## config.mk

```make
export PLATFORM = asap7
export DESIGN_NAME = cnn_bn_relu_stream
export DESIGN_NICKNAME = d
export VERILOG_FILES = /design/src/rtl/cnn_bn_relu_stream_pkg.sv /design/src/rtl/cnn_bn_relu_stream_param_ram.sv /design/src/rtl/cnn_bn_relu_stream.sv
export SDC_FILE = /design/constraint.sdc
export NUM_CORES = 1
export LEC_CHECK = 0
export BUFFER_PORTS_ARGS = -buffer_cell BUFx2_ASAP7_75t_R
export CORE_UTILIZATION = 64
export CORNER = TC
export CTS_CLUSTER_SIZE = 8
export DETAILED_ROUTE_END_ITERATION = 10
export GPL_TIMING_DRIVEN = 1
export PLACE_DENSITY = 0.84
export SKIP_CTS_REPAIR_TIMING = 1
export SYNTH_ARGS = -nofsm -noshare
export SYNTH_HDL_FRONTEND = slang
export SYNTH_SLANG_ARGS = --single-unit
```

## constraint.sdc

```tcl
# times in ps, capacitances in fF
create_clock -name clk -period 970 [get_ports clk]
set_clock_uncertainty 20 [all_clocks]
set_input_delay 194 -clock clk [delete_from_list [all_inputs] [get_ports clk]]
set_output_delay 194 -clock clk [all_outputs]
set_load 0.5 [all_outputs]
```

## src/rtl/cnn_bn_relu_stream_pkg.sv

```systemverilog
// Shared constants and helpers for the batch-norm + ReLU stream stage.
// Holds the FSM state encoding and the counter-width helper used by the
// top level and the parameter RAM.
package cnn_bn_relu_stream_pkg;

    // FSM state encoding kept as plain constants for compatibility with older tools.
    localparam logic [1:0] ST_EMPTY = 2'd0;   // no parameters held
    localparam logic [1:0] ST_LOAD  = 2'd1;   // parameter words arriving
    localparam logic [1:0] ST_RUN   = 2'd2;   // parameters complete, pixels accepted

    // Width of a counter spanning 0..n-1; never narrower than one bit.
    function automatic int cnt_width(input int n);
        return (n > 1) ? $clog2(n) : 1;
    endfunction

endpackage

```

## src/rtl/cnn_bn_relu_stream_param_ram.sv

```systemverilog
// Parameter store for the batch-norm stage.
// Two banks split by the write address LSB: bank 0 holds scale[c] (even
// addresses) and bank 1 holds bias[c] (odd addresses). One channel index reads
// both banks at once with a single cycle of latency.
module cnn_bn_param_ram
    import cnn_bn_relu_stream_pkg::*;
#(
    parameter int DATA_WIDTH = 16,
    parameter int CH_NUM     = 1,
    localparam int AW        = cnt_width(2 * CH_NUM),
    localparam int CW        = cnt_width(CH_NUM)
) (
    input  logic                  clk,
    input  logic                  wr_en,
    input  logic [AW-1:0]         wr_addr,
    input  logic [DATA_WIDTH-1:0] wr_data,
    input  logic [CW-1:0]         rd_ch,
    output logic [DATA_WIDTH-1:0] rd_scale,
    output logic [DATA_WIDTH-1:0] rd_bias
);

    logic [AW-1:0] wr_word;
    logic [CW-1:0] wr_ch;

    // Channel index of the written word is the address with its bank bit removed.
    assign wr_word = wr_addr >> 1;
    assign wr_ch   = wr_word[CW-1:0];

    for (genvar gi = 0; gi < 2; gi++) begin : g_bank
        logic [DATA_WIDTH-1:0] mem [CH_NUM];
        logic [DATA_WIDTH-1:0] rd_q;

        // Bank write when the address LSB selects this bank; registered read every cycle.
        always_ff @(posedge clk) begin
            if (wr_en && (wr_addr[0] == 1'(gi))) begin
                mem[wr_ch] <= wr_data;
            end
            rd_q <= mem[rd_ch];
        end
    end

    assign rd_scale = g_bank[0].rd_q;
    assign rd_bias  = g_bank[1].rd_q;

endmodule

```

## src/rtl/cnn_bn_relu_stream.sv

```systemverilog
// Per-channel batch-norm (scale, bias) with optional ReLU on a channel-planar
// pixel stream. Parameters are loaded as scale/bias pairs per channel, then
// pixels flow through a fixed three-stage pipeline with no backpressure.
module cnn_bn_relu_stream
    import cnn_bn_relu_stream_pkg::*;
#(
    parameter int DATA_WIDTH      = 16,
    parameter int FRAC_BITS       = 8,
    parameter int IMAGE_WIDTH     = 306,
    parameter int IMAGE_HEIGHT    = 306,
    parameter int CHANNEL_NUM_OUT = 1,
    parameter int RELU_EN         = 1
) (
    input  logic                  clk,
    input  logic                  reset,
    input  logic                  valid_param_in,
    input  logic [DATA_WIDTH-1:0] param_in,
    input  logic                  valid_in,
    input  logic [DATA_WIDTH-1:0] pxl_in,
    output logic [DATA_WIDTH-1:0] pxl_out,
    output logic                  valid_out,
    output logic                  param_loaded,
    output logic                  frame_done,
    output logic                  err_flag
);

    localparam int DW         = DATA_WIDTH;
    localparam int IMAGE_SIZE = IMAGE_WIDTH * IMAGE_HEIGHT;
    localparam int PW         = cnt_width(IMAGE_SIZE);
    localparam int CW         = cnt_width(CHANNEL_NUM_OUT);
    localparam int AW         = cnt_width(2 * CHANNEL_NUM_OUT);
    localparam int SW         = 2 * DW + 2;   // headroom for rounding and bias add

    localparam logic [PW-1:0] PIX_LAST  = PW'(IMAGE_SIZE - 1);
    localparam logic [CW-1:0] CH_LAST   = CW'(CHANNEL_NUM_OUT - 1);
    localparam logic [AW-1:0] ADDR_LAST = AW'(2 * CHANNEL_NUM_OUT - 1);
    localparam int            RND_INT   = (FRAC_BITS > 0) ? 2 ** (FRAC_BITS - 1) : 0;

    localparam logic signed [SW-1:0] SAT_MAX = {{(SW - DW + 1){1'b0}}, {(DW - 1){1'b1}}};
    localparam logic signed [SW-1:0] SAT_MIN = {{(SW - DW + 1){1'b1}}, {(DW - 1){1'b0}}};

    // Control state
    logic [1:0]    state_reg, state_next;
    logic [AW-1:0] wr_addr_reg, wr_addr_next;
    logic [PW-1:0] pix_cnt_reg;
    logic [CW-1:0] ch_cnt_reg;
    logic          err_reg;
    logic          ram_wr_en;
    logic          pix_accept;
    logic          err_set;
    logic          at_boundary;
    logic          pix_last;
    logic          ch_last;

    // Pipeline state
    logic                   v_s1_reg, last_s1_reg;
    logic signed [DW-1:0]   pxl_s1_reg;
    logic                   v_s2_reg, last_s2_reg;
    logic signed [2*DW-1:0] prod_s2_reg;
    logic signed [DW-1:0]   bias_s2_reg;
    logic [DW-1:0]          pxl_out_reg;
    logic                   valid_out_reg;
    logic                   frame_done_reg;

    logic [DW-1:0]          ram_scale, ram_bias;
    logic signed [DW-1:0]   scale_s1;
    logic signed [SW-1:0]   rounded;
    logic signed [SW-1:0]   sum;
    logic [DW-1:0]          result;

    assign at_boundary = (pix_cnt_reg == '0) && (ch_cnt_reg == '0);
    assign pix_last    = (pix_cnt_reg == PIX_LAST);
    assign ch_last     = (ch_cnt_reg == CH_LAST);

    // Next-state, RAM write and pixel-accept decisions; a parameter word at a frame boundary wins over a pixel.
    always_comb begin
        state_next   = state_reg;
        wr_addr_next = wr_addr_reg;
        ram_wr_en    = 1'b0;
        pix_accept   = 1'b0;
        err_set      = 1'b0;
        case (state_reg)
            ST_EMPTY, ST_LOAD: begin
                if (valid_in) begin
                    err_set = 1'b1;
                end
                if (valid_param_in) begin
                    ram_wr_en = 1'b1;
                    if (wr_addr_reg == ADDR_LAST) begin
                        state_next   = ST_RUN;
                        wr_addr_next = '0;
                    end else begin
                        state_next   = ST_LOAD;
                        wr_addr_next = wr_addr_reg + AW'(1);
                    end
                end
            end
            ST_RUN: begin
                if (valid_param_in && at_boundary) begin
                    // Reload starts: this word lands at address 0 (wr_addr_reg is 0 in RUN).
                    ram_wr_en    = 1'b1;
                    wr_addr_next = AW'(1);
                    state_next   = ST_LOAD;
                    if (valid_in) begin
                        err_set = 1'b1;
                    end
                end else begin
                    if (valid_param_in) begin
                        err_set = 1'b1;
                    end
                    pix_accept = valid_in;
                end
            end
            default: begin
                state_next   = ST_EMPTY;
                wr_addr_next = '0;
            end
        endcase
    end

    // FSM, parameter address, sticky error and pixel/channel counters.
    always_ff @(posedge clk or negedge reset) begin
        if (!reset) begin
            state_reg   <= ST_EMPTY;
            wr_addr_reg <= '0;
            err_reg     <= 1'b0;
            pix_cnt_reg <= '0;
            ch_cnt_reg  <= '0;
        end else begin
            state_reg   <= state_next;
            wr_addr_reg <= wr_addr_next;
            err_reg     <= err_reg | err_set;
            if (pix_accept) begin
                if (pix_last) begin
                    pix_cnt_reg <= '0;
                    ch_cnt_reg  <= ch_last ? '0 : ch_cnt_reg + CW'(1);
                end else begin
                    pix_cnt_reg <= pix_cnt_reg + PW'(1);
                end
            end
        end
    end

    cnn_bn_param_ram #(
        .DATA_WIDTH (DW),
        .CH_NUM     (CHANNEL_NUM_OUT)
    ) u_param_ram (
        .clk      (clk),
        .wr_en    (ram_wr_en),
        .wr_addr  (wr_addr_reg),
        .wr_data  (param_in),
        .rd_ch    (ch_cnt_reg),
        .rd_scale (ram_scale),
        .rd_bias  (ram_bias)
    );

    assign scale_s1 = ram_scale;

    // S1: capture the pixel alongside the RAM read of its channel's parameters.
    always_ff @(posedge clk or negedge reset) begin
        if (!reset) begin
            v_s1_reg    <= 1'b0;
            last_s1_reg <= 1'b0;
            pxl_s1_reg  <= '0;
        end else begin
            v_s1_reg    <= pix_accept;
            last_s1_reg <= pix_accept && pix_last && ch_last;
            pxl_s1_reg  <= pxl_in;
        end
    end

    // S2: full-precision signed product; bias travels alongside.
    always_ff @(posedge clk or negedge reset) begin
        if (!reset) begin
            v_s2_reg    <= 1'b0;
            last_s2_reg <= 1'b0;
            prod_s2_reg <= '0;
            bias_s2_reg <= '0;
        end else begin
            v_s2_reg    <= v_s1_reg;
            last_s2_reg <= last_s1_reg;
            prod_s2_reg <= pxl_s1_reg * scale_s1;
            bias_s2_reg <= ram_bias;
        end
    end

    // S3 arithmetic: round half up back to the pixel Q format, add bias, saturate, optional ReLU.
    always_comb begin
        rounded = (SW'(prod_s2_reg) + SW'(RND_INT)) >>> FRAC_BITS;
        sum     = rounded + SW'(bias_s2_reg);
        if (sum > SAT_MAX) begin
            result = SAT_MAX[DW-1:0];
        end else if (sum < SAT_MIN) begin
            result = SAT_MIN[DW-1:0];
        end else begin
            result = sum[DW-1:0];
        end
        if ((RELU_EN != 0) && result[DW-1]) begin
            result = '0;
        end
    end

    // S3 register: output word, valid and end-of-frame pulse.
    always_ff @(posedge clk or negedge reset) begin
        if (!reset) begin
            pxl_out_reg    <= '0;
            valid_out_reg  <= 1'b0;
            frame_done_reg <= 1'b0;
        end else begin
            valid_out_reg  <= v_s2_reg;
            frame_done_reg <= v_s2_reg && last_s2_reg;
            if (v_s2_reg) begin
                pxl_out_reg <= result;
            end
        end
    end

    assign pxl_out      = pxl_out_reg;
    assign valid_out    = valid_out_reg;
    assign frame_done   = frame_done_reg;
    assign err_flag     = err_reg;
    assign param_loaded = (state_reg == ST_RUN);

endmodule

```

**Word-level counts from Yosys, hierarchy flattened**

Memory sizes are Yosys's and may differ from the RTL's. A register that Yosys moved wholly into a read port is not among the register bits.
Index checks and enable logic that the tools add are counted.

- Latch bits: 0
- Bits in registers: 108
- Memories kept: 2
- Input bits: 36
- Memory bits (writable): 32
- ROM bits: 0
- Word-level logic and storage cells: 70
- Output and inout bits: 20

- Shift operators: 0
- Add/subtract/negate cells: 5
- Order comparisons: 2
- Equality and inequality tests: 5
- Bitwise logic cells: 3
- Multipliers: 1
- Muxes and demuxes: 25
- Div/mod/pow operators: 0
- Reduce and logical (&&, ||, !) cells: 12

Memory list:

| name | words | bits a word | read ports | clocked after memory_dff | write ports | line | source |
|---|---|---|---|---|---|---|---|
| u_param_ram.g_bank[0].mem | 1 | 16 | 1 | 1 | 1 | cnn_bn_relu_stream_param_ram.sv:30 | `logic [DATA_WIDTH-1:0] mem [CH_NUM];` |
| u_param_ram.g_bank[1].mem | 1 | 16 | 1 | 1 | 1 | cnn_bn_relu_stream_param_ram.sv:30 |  |

Operators with widths:

| kind | count |
|---|---|
| 32-bit by 9-bit adder with 33-bit output, second input constant | 1 |
| 16-bit by 16-bit multiplier with 32-bit output | 1 |
| 16-bit two-way mux | 2 |
| 25-bit by 16-bit adder with 26-bit output | 1 |
| 26-bit by 16-bit greater-than comparator with 1-bit output, second input constant | 1 |
| 26-bit by 16-bit < comparator with 1-bit output, second input constant | 1 |
| 17-bit by 1-bit adder with 17-bit output, second input constant | 1 |
| 17-bit equality test, second input constant | 1 |
| 17-bit zero test | 1 |
| 17-bit two-way mux | 1 |
| 15-bit two-way mux | 1 |
| 1-bit two-way mux | 14 |
| 1-bit logical AND | 7 |
| 2-bit two-way mux | 3 |
| 1-bit one-hot mux with 2 select lines | 3 |
| 2-bit one-hot mux with 2 select lines | 1 |
| 2-bit AND reduction | 2 |
| 1-bit adder, second input constant | 2 |
| 2-bit by 1-bit equality test with 1-bit output, second input constant | 1 |
| 2-bit equality test, second input constant | 1 |
| 2-bit zero test | 1 |
| 2-bit by 1-bit inequality test with 1-bit output, second input constant | 1 |
| 2-bit inequality test, second input constant | 1 |
| 1-bit NOT | 2 |
| other kinds (2) | 2 |

**Depth between registers and ports, before layout**

Gate-level depths: netlist (run 1).

- Word-level depth: 8
- Gate-level depth with buffers: 26

**Hierarchy**

From an unflattened synthesis (run 1), not the netlist that was laid out.

- Cells, all modules: 2117
- Area, all modules: 255.019 um^2

Modules (own cells, without submodules):

| module | cells an instance | times used | area an instance (um^2) | seq. area each (um^2) |
|---|---|---|---|---|
| cnn_bn_relu_stream | 1913 | 1 | 225.961 | 37.150 |
| cnn_bn_param_ram | 204 | 1 | 29.058 | 18.662 |

**Worst setup path before layout (run 1)**

Ideal clock, no wire load.

- Kind: reg-to-reg
- Start: register u_param_ram.g_bank[0].rd_q[5] (netlist: u_param_ram.rd_scale[5]) (read register of u_param_ram.g_bank[0].mem)
- End: register prod_s2_reg[28]
- Stages on the path, launching flop included: 26
- Arrival time: 858.7 ps
- Library setup time: 18.9 ps
- Slack: 72.4 ps
- Path through: DFFHQNx1 BUFx2 BUFx2 BUFx2 NOR2x1 FAx1 INVx1 FAx1 NOR2x1 FAx1 INVx1 FAx1 INVx1 FAx1 XOR2x2 AND2x2 AND3x1 AND3x1 AOI221x1 OA211x2 OA21x2 OAI21x1 OA211x2 OR2x2 AO21x1 XOR2x2

- Longest elaborated chain between the ends: 1

RTL lines:

| element | line | source |
|---|---|---|
| start: declaration | cnn_bn_relu_stream_param_ram.sv:31 | `logic [DATA_WIDTH-1:0] rd_q;` |
| 16-bit by 16-bit multiplier with 32-bit output | cnn_bn_relu_stream.sv:182 | `prod_s2_reg <= pxl_s1_reg * scale_s1;` |
| end signal: assignment | cnn_bn_relu_stream.sv:182 |  |
| end: declaration | cnn_bn_relu_stream.sv:59 | `logic signed [2*DW-1:0] prod_s2_reg;` |

Every way passes these cells.
A chain may end at the register's enable or synchronous reset.

**Worst setup path in the final report (run 1)**

- Start: register pxl_s1_reg[3]
- End: register prod_s2_reg[28]

- Longest elaborated chain between the ends: 1

RTL lines:

| element | line | source |
|---|---|---|
| start: declaration | cnn_bn_relu_stream.sv:57 | `logic signed [DW-1:0] pxl_s1_reg;` |
| start signal: assignment | cnn_bn_relu_stream.sv:168 | `pxl_s1_reg <= pxl_in;` |
| 16-bit by 16-bit multiplier with 32-bit output | cnn_bn_relu_stream.sv:182 |  |

Every way passes these cells.

==> results of run 1 <==
[critical path, delay by kind of cell, from the launching register on]
kind                     cells  cell delay [ps]
adder cells (fa/ha/maj)      4              294
AND/OR/NAND/NOR              7              210
AO/OA/AOI/OAI                6              173
flip-flops                   1              106
XOR/XNOR                     2               78
buffers and inverters        1               18
[worst paths after layout]
kind / slack [ps] / cells after the start / endpoint
hold reg to reg: 17 / 1 / bias_s2_reg[14]
setup / recovery: 39 / 20 / prod_s2_reg[28]
max in group asynchronous: 681 / 2 / prod_s2_reg[30]
hold / removal: 17 / 1 / bias_s2_reg[14]
setup reg to reg: 39 / 20 / prod_s2_reg[28]
min in group asynchronous: 88 / 1 / err_flag
[cells in the mapped netlist (all sizes together)]
cell       number  area (µm²)
NOR2          306       26.77
AO31            2      0.4666
MAJ            40       5.249
TIEHI           1     0.04374
AOI22           5      0.7290
DFFHQN         64       18.66
DFFASRHQN      98       37.15
OR5             8      0.9331
AO22            5      0.6561
OA31            6       1.312
INV           504       22.04
AND4            8      0.8456
AO21           69       6.036
AO32            4      0.4666
XNOR2         103       16.55
OA22            4      0.5832
NAND2          32       2.799
NAND3           2      0.3208
AND5            5      0.5832
AOI21          10       1.166
OAI21          21       2.449
AND3           29       2.537
XOR2           84       13.47
AOI221          1      0.2041
TIELO           1     0.04374
FA            234       47.76
OA211          14       1.633
AND2           59       5.161
AOI211          4      0.6998
AO211           5       1.166
OR4            27       2.799
AO33            1      0.1458
OAI22           2      0.2916
NOR3            6       1.094
OR3            58       5.074
OR2            56       4.986
BUF            94       7.042
AO221          25       3.645
OA21           55       5.613
[layout make-up]
class | instances | area [µm²]
clock buffers | 17 | 3.368
multi-input cells | 1290 | 164.2
clock inverters | 15 | 4.184
flip-flops and latches | 162 | 55.81
repair buffers | 92 | 7.275
fillers | 1827 | 116.7
well taps | 144 | 4.199
inverters | 504 | 22.06
tie cells | 99 | 4.330
[layout by cell type (no fill, tap or decap), types with 5 or more instances in the layout]
cell type    synthesis  layout
AO21x1              69      69
OA211x2             14      14
TIEHIx1              1      98
NAND2x1             32      32
OR2x2               55      55
OA31x2               6       6
FAx1               234     234
INVx1              504     503
OR5x1                8       8
AND3x1              29      29
AO221x1             25      25
DFFASRHQNx1         98      98
BUFx3                3      39
OR3x1               58      58
AO211x2              5       5
AND4x1               6       6
BUFx10               0      16
BUFx2               89      53
OR4x1               24      24
XNOR2x2            101     101
AOI21x1             10      10
DFFHQNx1            64      64
AO22x1               5       5
OA21x2              55      55
AND5x1               5       5
NOR3x1               5       5
OAI21x1             21      21
AOI22x1              5       5
XOR2x2              84      84
MAJx2               40      40
AND2x2              59      59
NOR2x1             306     306
[kinds of logic after synthesis]
kind of cell	share of synthesized area, %
AOI/OAI and AO/OA	10.94
xor gates and xnor gates	12.05
and+or+nand+nor	21.63
DFF	22.40
adders and majority gates	21.27
buffers and inverters	11.67
other	0.03511
[metrics by stage]
stage	std cells	setup WS, ps	hold slack [ps]
floorplan	2149	72.41	22.08
global placement	2291	55.42	22.62
detailed placement	2291	40.45	22.72
CTS	2323	32.14	17.44
global route	2323	5.703	19.26
finish	2323	39.23	16.87
[layer usage]
metal | vias up | global-route usage, %
M1 | 5822 | -
M4 | 109 | 2.909
M3 | 1071 | 26.82
M2 | 9176 | 26.07
M7 | - | 0
M5 | 2 | 2.311
M6 | 0 | 0
==> metrics.yaml, run 1 <==
io_buffers: 54
wl_m4_um: 514
clock_latency_ps: 93
final_antenna_net_count: 0
final_hold_viol_count: 0
period_needed_ps: 930.8
cts_root_buffer: "BUFx4"
rsz0062_at_grt: "false"
timing.fmax_mhz: 1074
yosysUniqueCellTypes: 46
worstPathMaxFanout: 9
path_cells: "NOR2x1 > FAx1 > INVx1 > FAx1 > NOR3x1 > FAx1 > NOR2x1 > FAx1 > XOR2x2 > AND2x2 > AND3x1 > AND3x1 > AOI221x1 > OA211x2 > OA21x2 > OAI21x1 > OA211x2 > OR2x2 > AO21x1 > XOR2x2"
cts.sinks: 162
setup_viol: 0
ys_seq_elements: 162
design.core.area_um2: 382.1
cp-start-kind: "flip-flop"
drt-m2-wl_um: 1390
critPathMostFrequentCell: "FAx1"
hold_class: "flip-flop to flip-flop"
grt_max_degree: 65
tightest_slew_ps: 230.9
drt_iter0_markers: 478
status: "finished clean"
rr_startpoint: "pxl_s1_reg[3]"
drc: 0
tritoncts: "built"
clk_pin_slew_worst_paths_ps: 20
dieArea_um2: 472.3
start_util_pct: 65.21
cp-startpoint: "pxl_s1_reg[3]"
grt.total_usage_pct: 11.99
avgSynthCellArea_um2: 0.1214
gp_congestion: 0.6211
wl_m3_um: 2492
drive_gt1_share_pct: 25.61
io_pins: 56
diodes: 0
maxCapViolations: 0
cts.path.max_buffers: 2
relSlewSlack_pct: 27.85
seq_area_frac_synth_pct: 22.40
fp-row-count: 72
syn_area_um2: 249.2
hp-start: "u_param_ram.rd_bias[14]"
syn_inst: 2052
slew_violations: 0
htree_levels: 4
cts_inserted_buffers: 17
nets: 2436
drtPass1Iterations: 4
wl_um: 4497
required_ps: 1019
area_growth_pct: 6.518
synth_warnings: 1
largest_reg_flops: 32
critPathKind: "flip-flop to flip-flop"
vias_per_cell: 6.965
cpPeakStageDelay_ps: 106
fin_util_pct: 69.46
grt_pass1_wl_um: 7506
grt_pass1_vias: 15804
wl_per_cell_um: 1.936
fin_area_um2: 265.4
overflow: 0
slowest_stage: "DFFASRHQNx1"
dp_hpwl_um: 3883
placed_area_um2: 257.9
die-height_um: 21.73
period_share_pct: 95.96
fp.dieW_um: 21.73
critPathCaptureType: "flip-flop"
critical_path_arrival_ps: 979
vias: 16180
tns_ps: 0
Power of run 1 is not shown: default switching activity piles up to over one toggle a cycle in this logic, so the estimate is an artifact.
==> run 2: changes to the inputs <==
--- a/config.mk
+++ b/config.mk
@@ -8,6 +8,7 @@
 export BUFFER_PORTS_ARGS = -buffer_cell BUFx2_ASAP7_75t_R
 export CORE_UTILIZATION = 64
 export CORNER = TC
+export CTS_BUF_LIST = BUFx8_ASAP7_75t_R
 export CTS_CLUSTER_SIZE = 8
 export DETAILED_ROUTE_END_ITERATION = 10
 export GPL_TIMING_DRIVEN = 1
==> run 2 against run 1 <==
Effect of this change:
- final cell count did not move
- core utilization shrank 0.10 points
- largest cell class unchanged
- routed wire length barely moved
==> metrics.yaml, run 2 (synthesized netlist as in run 1, its figures left out) <==
status: "finished clean"
gp_congestion: 0.6211
cpPeakStageDelay_ps: 106
reg2regPathDepth: 20
rr_endpoint: "prod_s2_reg[28]"
fp.dieW_um: 21.73
cts.sinks: 162
min_path_cells: 1
start_util_pct: 65.21
io_buffers: 54
design.core.area_um2: 382.1
vias_per_cell: 6.932
overflow: 0
final_common_cell: "INVx1"
timing.fmax_mhz: 1077
drtPass1Iterations: 4
final_antenna_net_count: 0
slew_violations: 0
wl_m3_um: 2504
area_growth_pct: 6.360
hold_class: "flip-flop to flip-flop"
grt_max_degree: 65
critPathCaptureType: "flip-flop"
rsz0062_at_grt: "false"
diodes: 0
fillers: 1823
critPathMostFrequentCell: "FAx1"
drive_gt1_share_pct: 25.61
grt.total_usage_pct: 11.97
tightest_slew_ps: 228.9
fin_util_pct: 69.36
vias: 16104
r2r_setup_slack_ps: 41
cts_root_buffer: "BUFx8"
largest_reg_flops: 32
cts.path.max_buffers: 2
worstPathMaxFanout: 9
fp-row-count: 72
drt_iter0_markers: 476
nets: 2436
required_ps: 998
wl_per_cell_um: 1.935
drt-m2-wl_um: 1394
clock_latency_ps: 71
cts_inserted_buffers: 17
critPathKind: "flip-flop to flip-flop"
period_share_pct: 95.76
slowest_stage: "DFFASRHQNx1"
maxCapViolations: 0
dp_hpwl_um: 3883
final_hold_viol_count: 0
dieArea_um2: 472.3
wl_um: 4494
final_cell_mix: "INVx1, NOR2x1, FAx1"
period_needed_ps: 928.9
setup_viol: 0
clk_pin_slew_worst_paths_ps: 21
drc: 0
wl_m4_um: 511
cp-start-kind: "flip-flop"
relSlewSlack_pct: 28.47
io_pins: 56
tns_ps: 0
die-height_um: 21.73
path_cells: "NOR2x1 > FAx1 > INVx1 > FAx1 > NOR3x1 > FAx1 > NOR2x1 > FAx1 > XOR2x2 > AND2x2 > AND3x1 > AND3x1 > AOI221x1 > OA211x2 > OA21x2 > OAI21x1 > OA211x2 > OR2x2 > AO21x1 > XOR2x2"
grt_pass1_wl_um: 7496
hold-path-endpoint: "bias_s2_reg[6]"
critPathBufInv: 1
rr_startpoint: "pxl_s1_reg[3]"
critical_path_arrival_ps: 956
grt_pass1_vias: 15800
critical-path-top-delay-family: "adder cells"
tritoncts: "built"
htree_levels: 4
hp-start: "u_param_ram.rd_bias[6]"
==> run 2: cell count changes in the layout (fill, tap and decap cells not counted) <==
| cell | delta |
|---|---|
| BUFx8 | +17 |
| BUFx4 | -1 |
| BUFx10 | -16 |
==> run 2: worst max-delay path by stage <==
stage                             from         endpoint  slack, ps  cells after the start
2_1_floorplan  u_param_ram.rd_scale[5]  prod_s2_reg[28]         72                     25
3_3_place_gp   u_param_ram.rd_scale[1]  prod_s2_reg[31]         55                     24
3_5_place_dp   u_param_ram.rd_scale[1]  prod_s2_reg[31]         40                     24
4_1_cts        u_param_ram.rd_scale[1]  prod_s2_reg[31]         32                     24
5_1_grt                  pxl_s1_reg[2]  prod_s2_reg[28]          9                     20
6_report                 pxl_s1_reg[3]  prod_s2_reg[28]         41                     20
==> run 2: worst register-to-register path: cells and delay by family (launching register included) <==
kind,cells,stage delay (ps)
DFF,1,106
xor gates and xnor gates,2,79
adders and majority gates,4,297
and+or+nand+nor,7,214
buffers and inverters,1,18
AOI/OAI and AO/OA,6,174
==> run 2: stage by stage <==
step	setup slack [ps]	area [µm²]	instances	hold WS, ps
5_1_grt	9.301	265.0	2323	20.83
3_5_place_dp	40.45	257.9	2291	22.72
2_1_floorplan	72.41	253.4	2149	22.08
4_1_cts	31.97	265.0	2323	18.90
3_3_place_gp	55.42	257.9	2291	22.62
6_report	41.13	265.0	2323	18.86
==> run 2: routing by layer <==
metal | vias to the layer above | global-route usage, % | part of all wire [%]
M1 | 5820 | - | -
M2 | 9184 | 26.00 | 31
M3 | 999 | 26.91 | 56
M4 | 99 | 2.884 | 11
M5 | 2 | 2.150 | 1.8
M6 | 0 | 0 | 0.022
M7 | - | 0 | 0
==> run 2: final cells by class <==
class,instances,area [µm²],area share (%)
Multi-Input combinational cell,1290,164.2,61.95
Sequential cell,162,55.81,21.06
Clock inverter,15,4.184,1.579
Tie cell,99,4.330,1.634
Timing Repair Buffer,92,7.275,2.745
Tap cell,144,4.199,1.584
Inverter,504,22.06,8.323
Clock buffer,17,2.974,1.122
Power of run 2 is left out for the same reason.
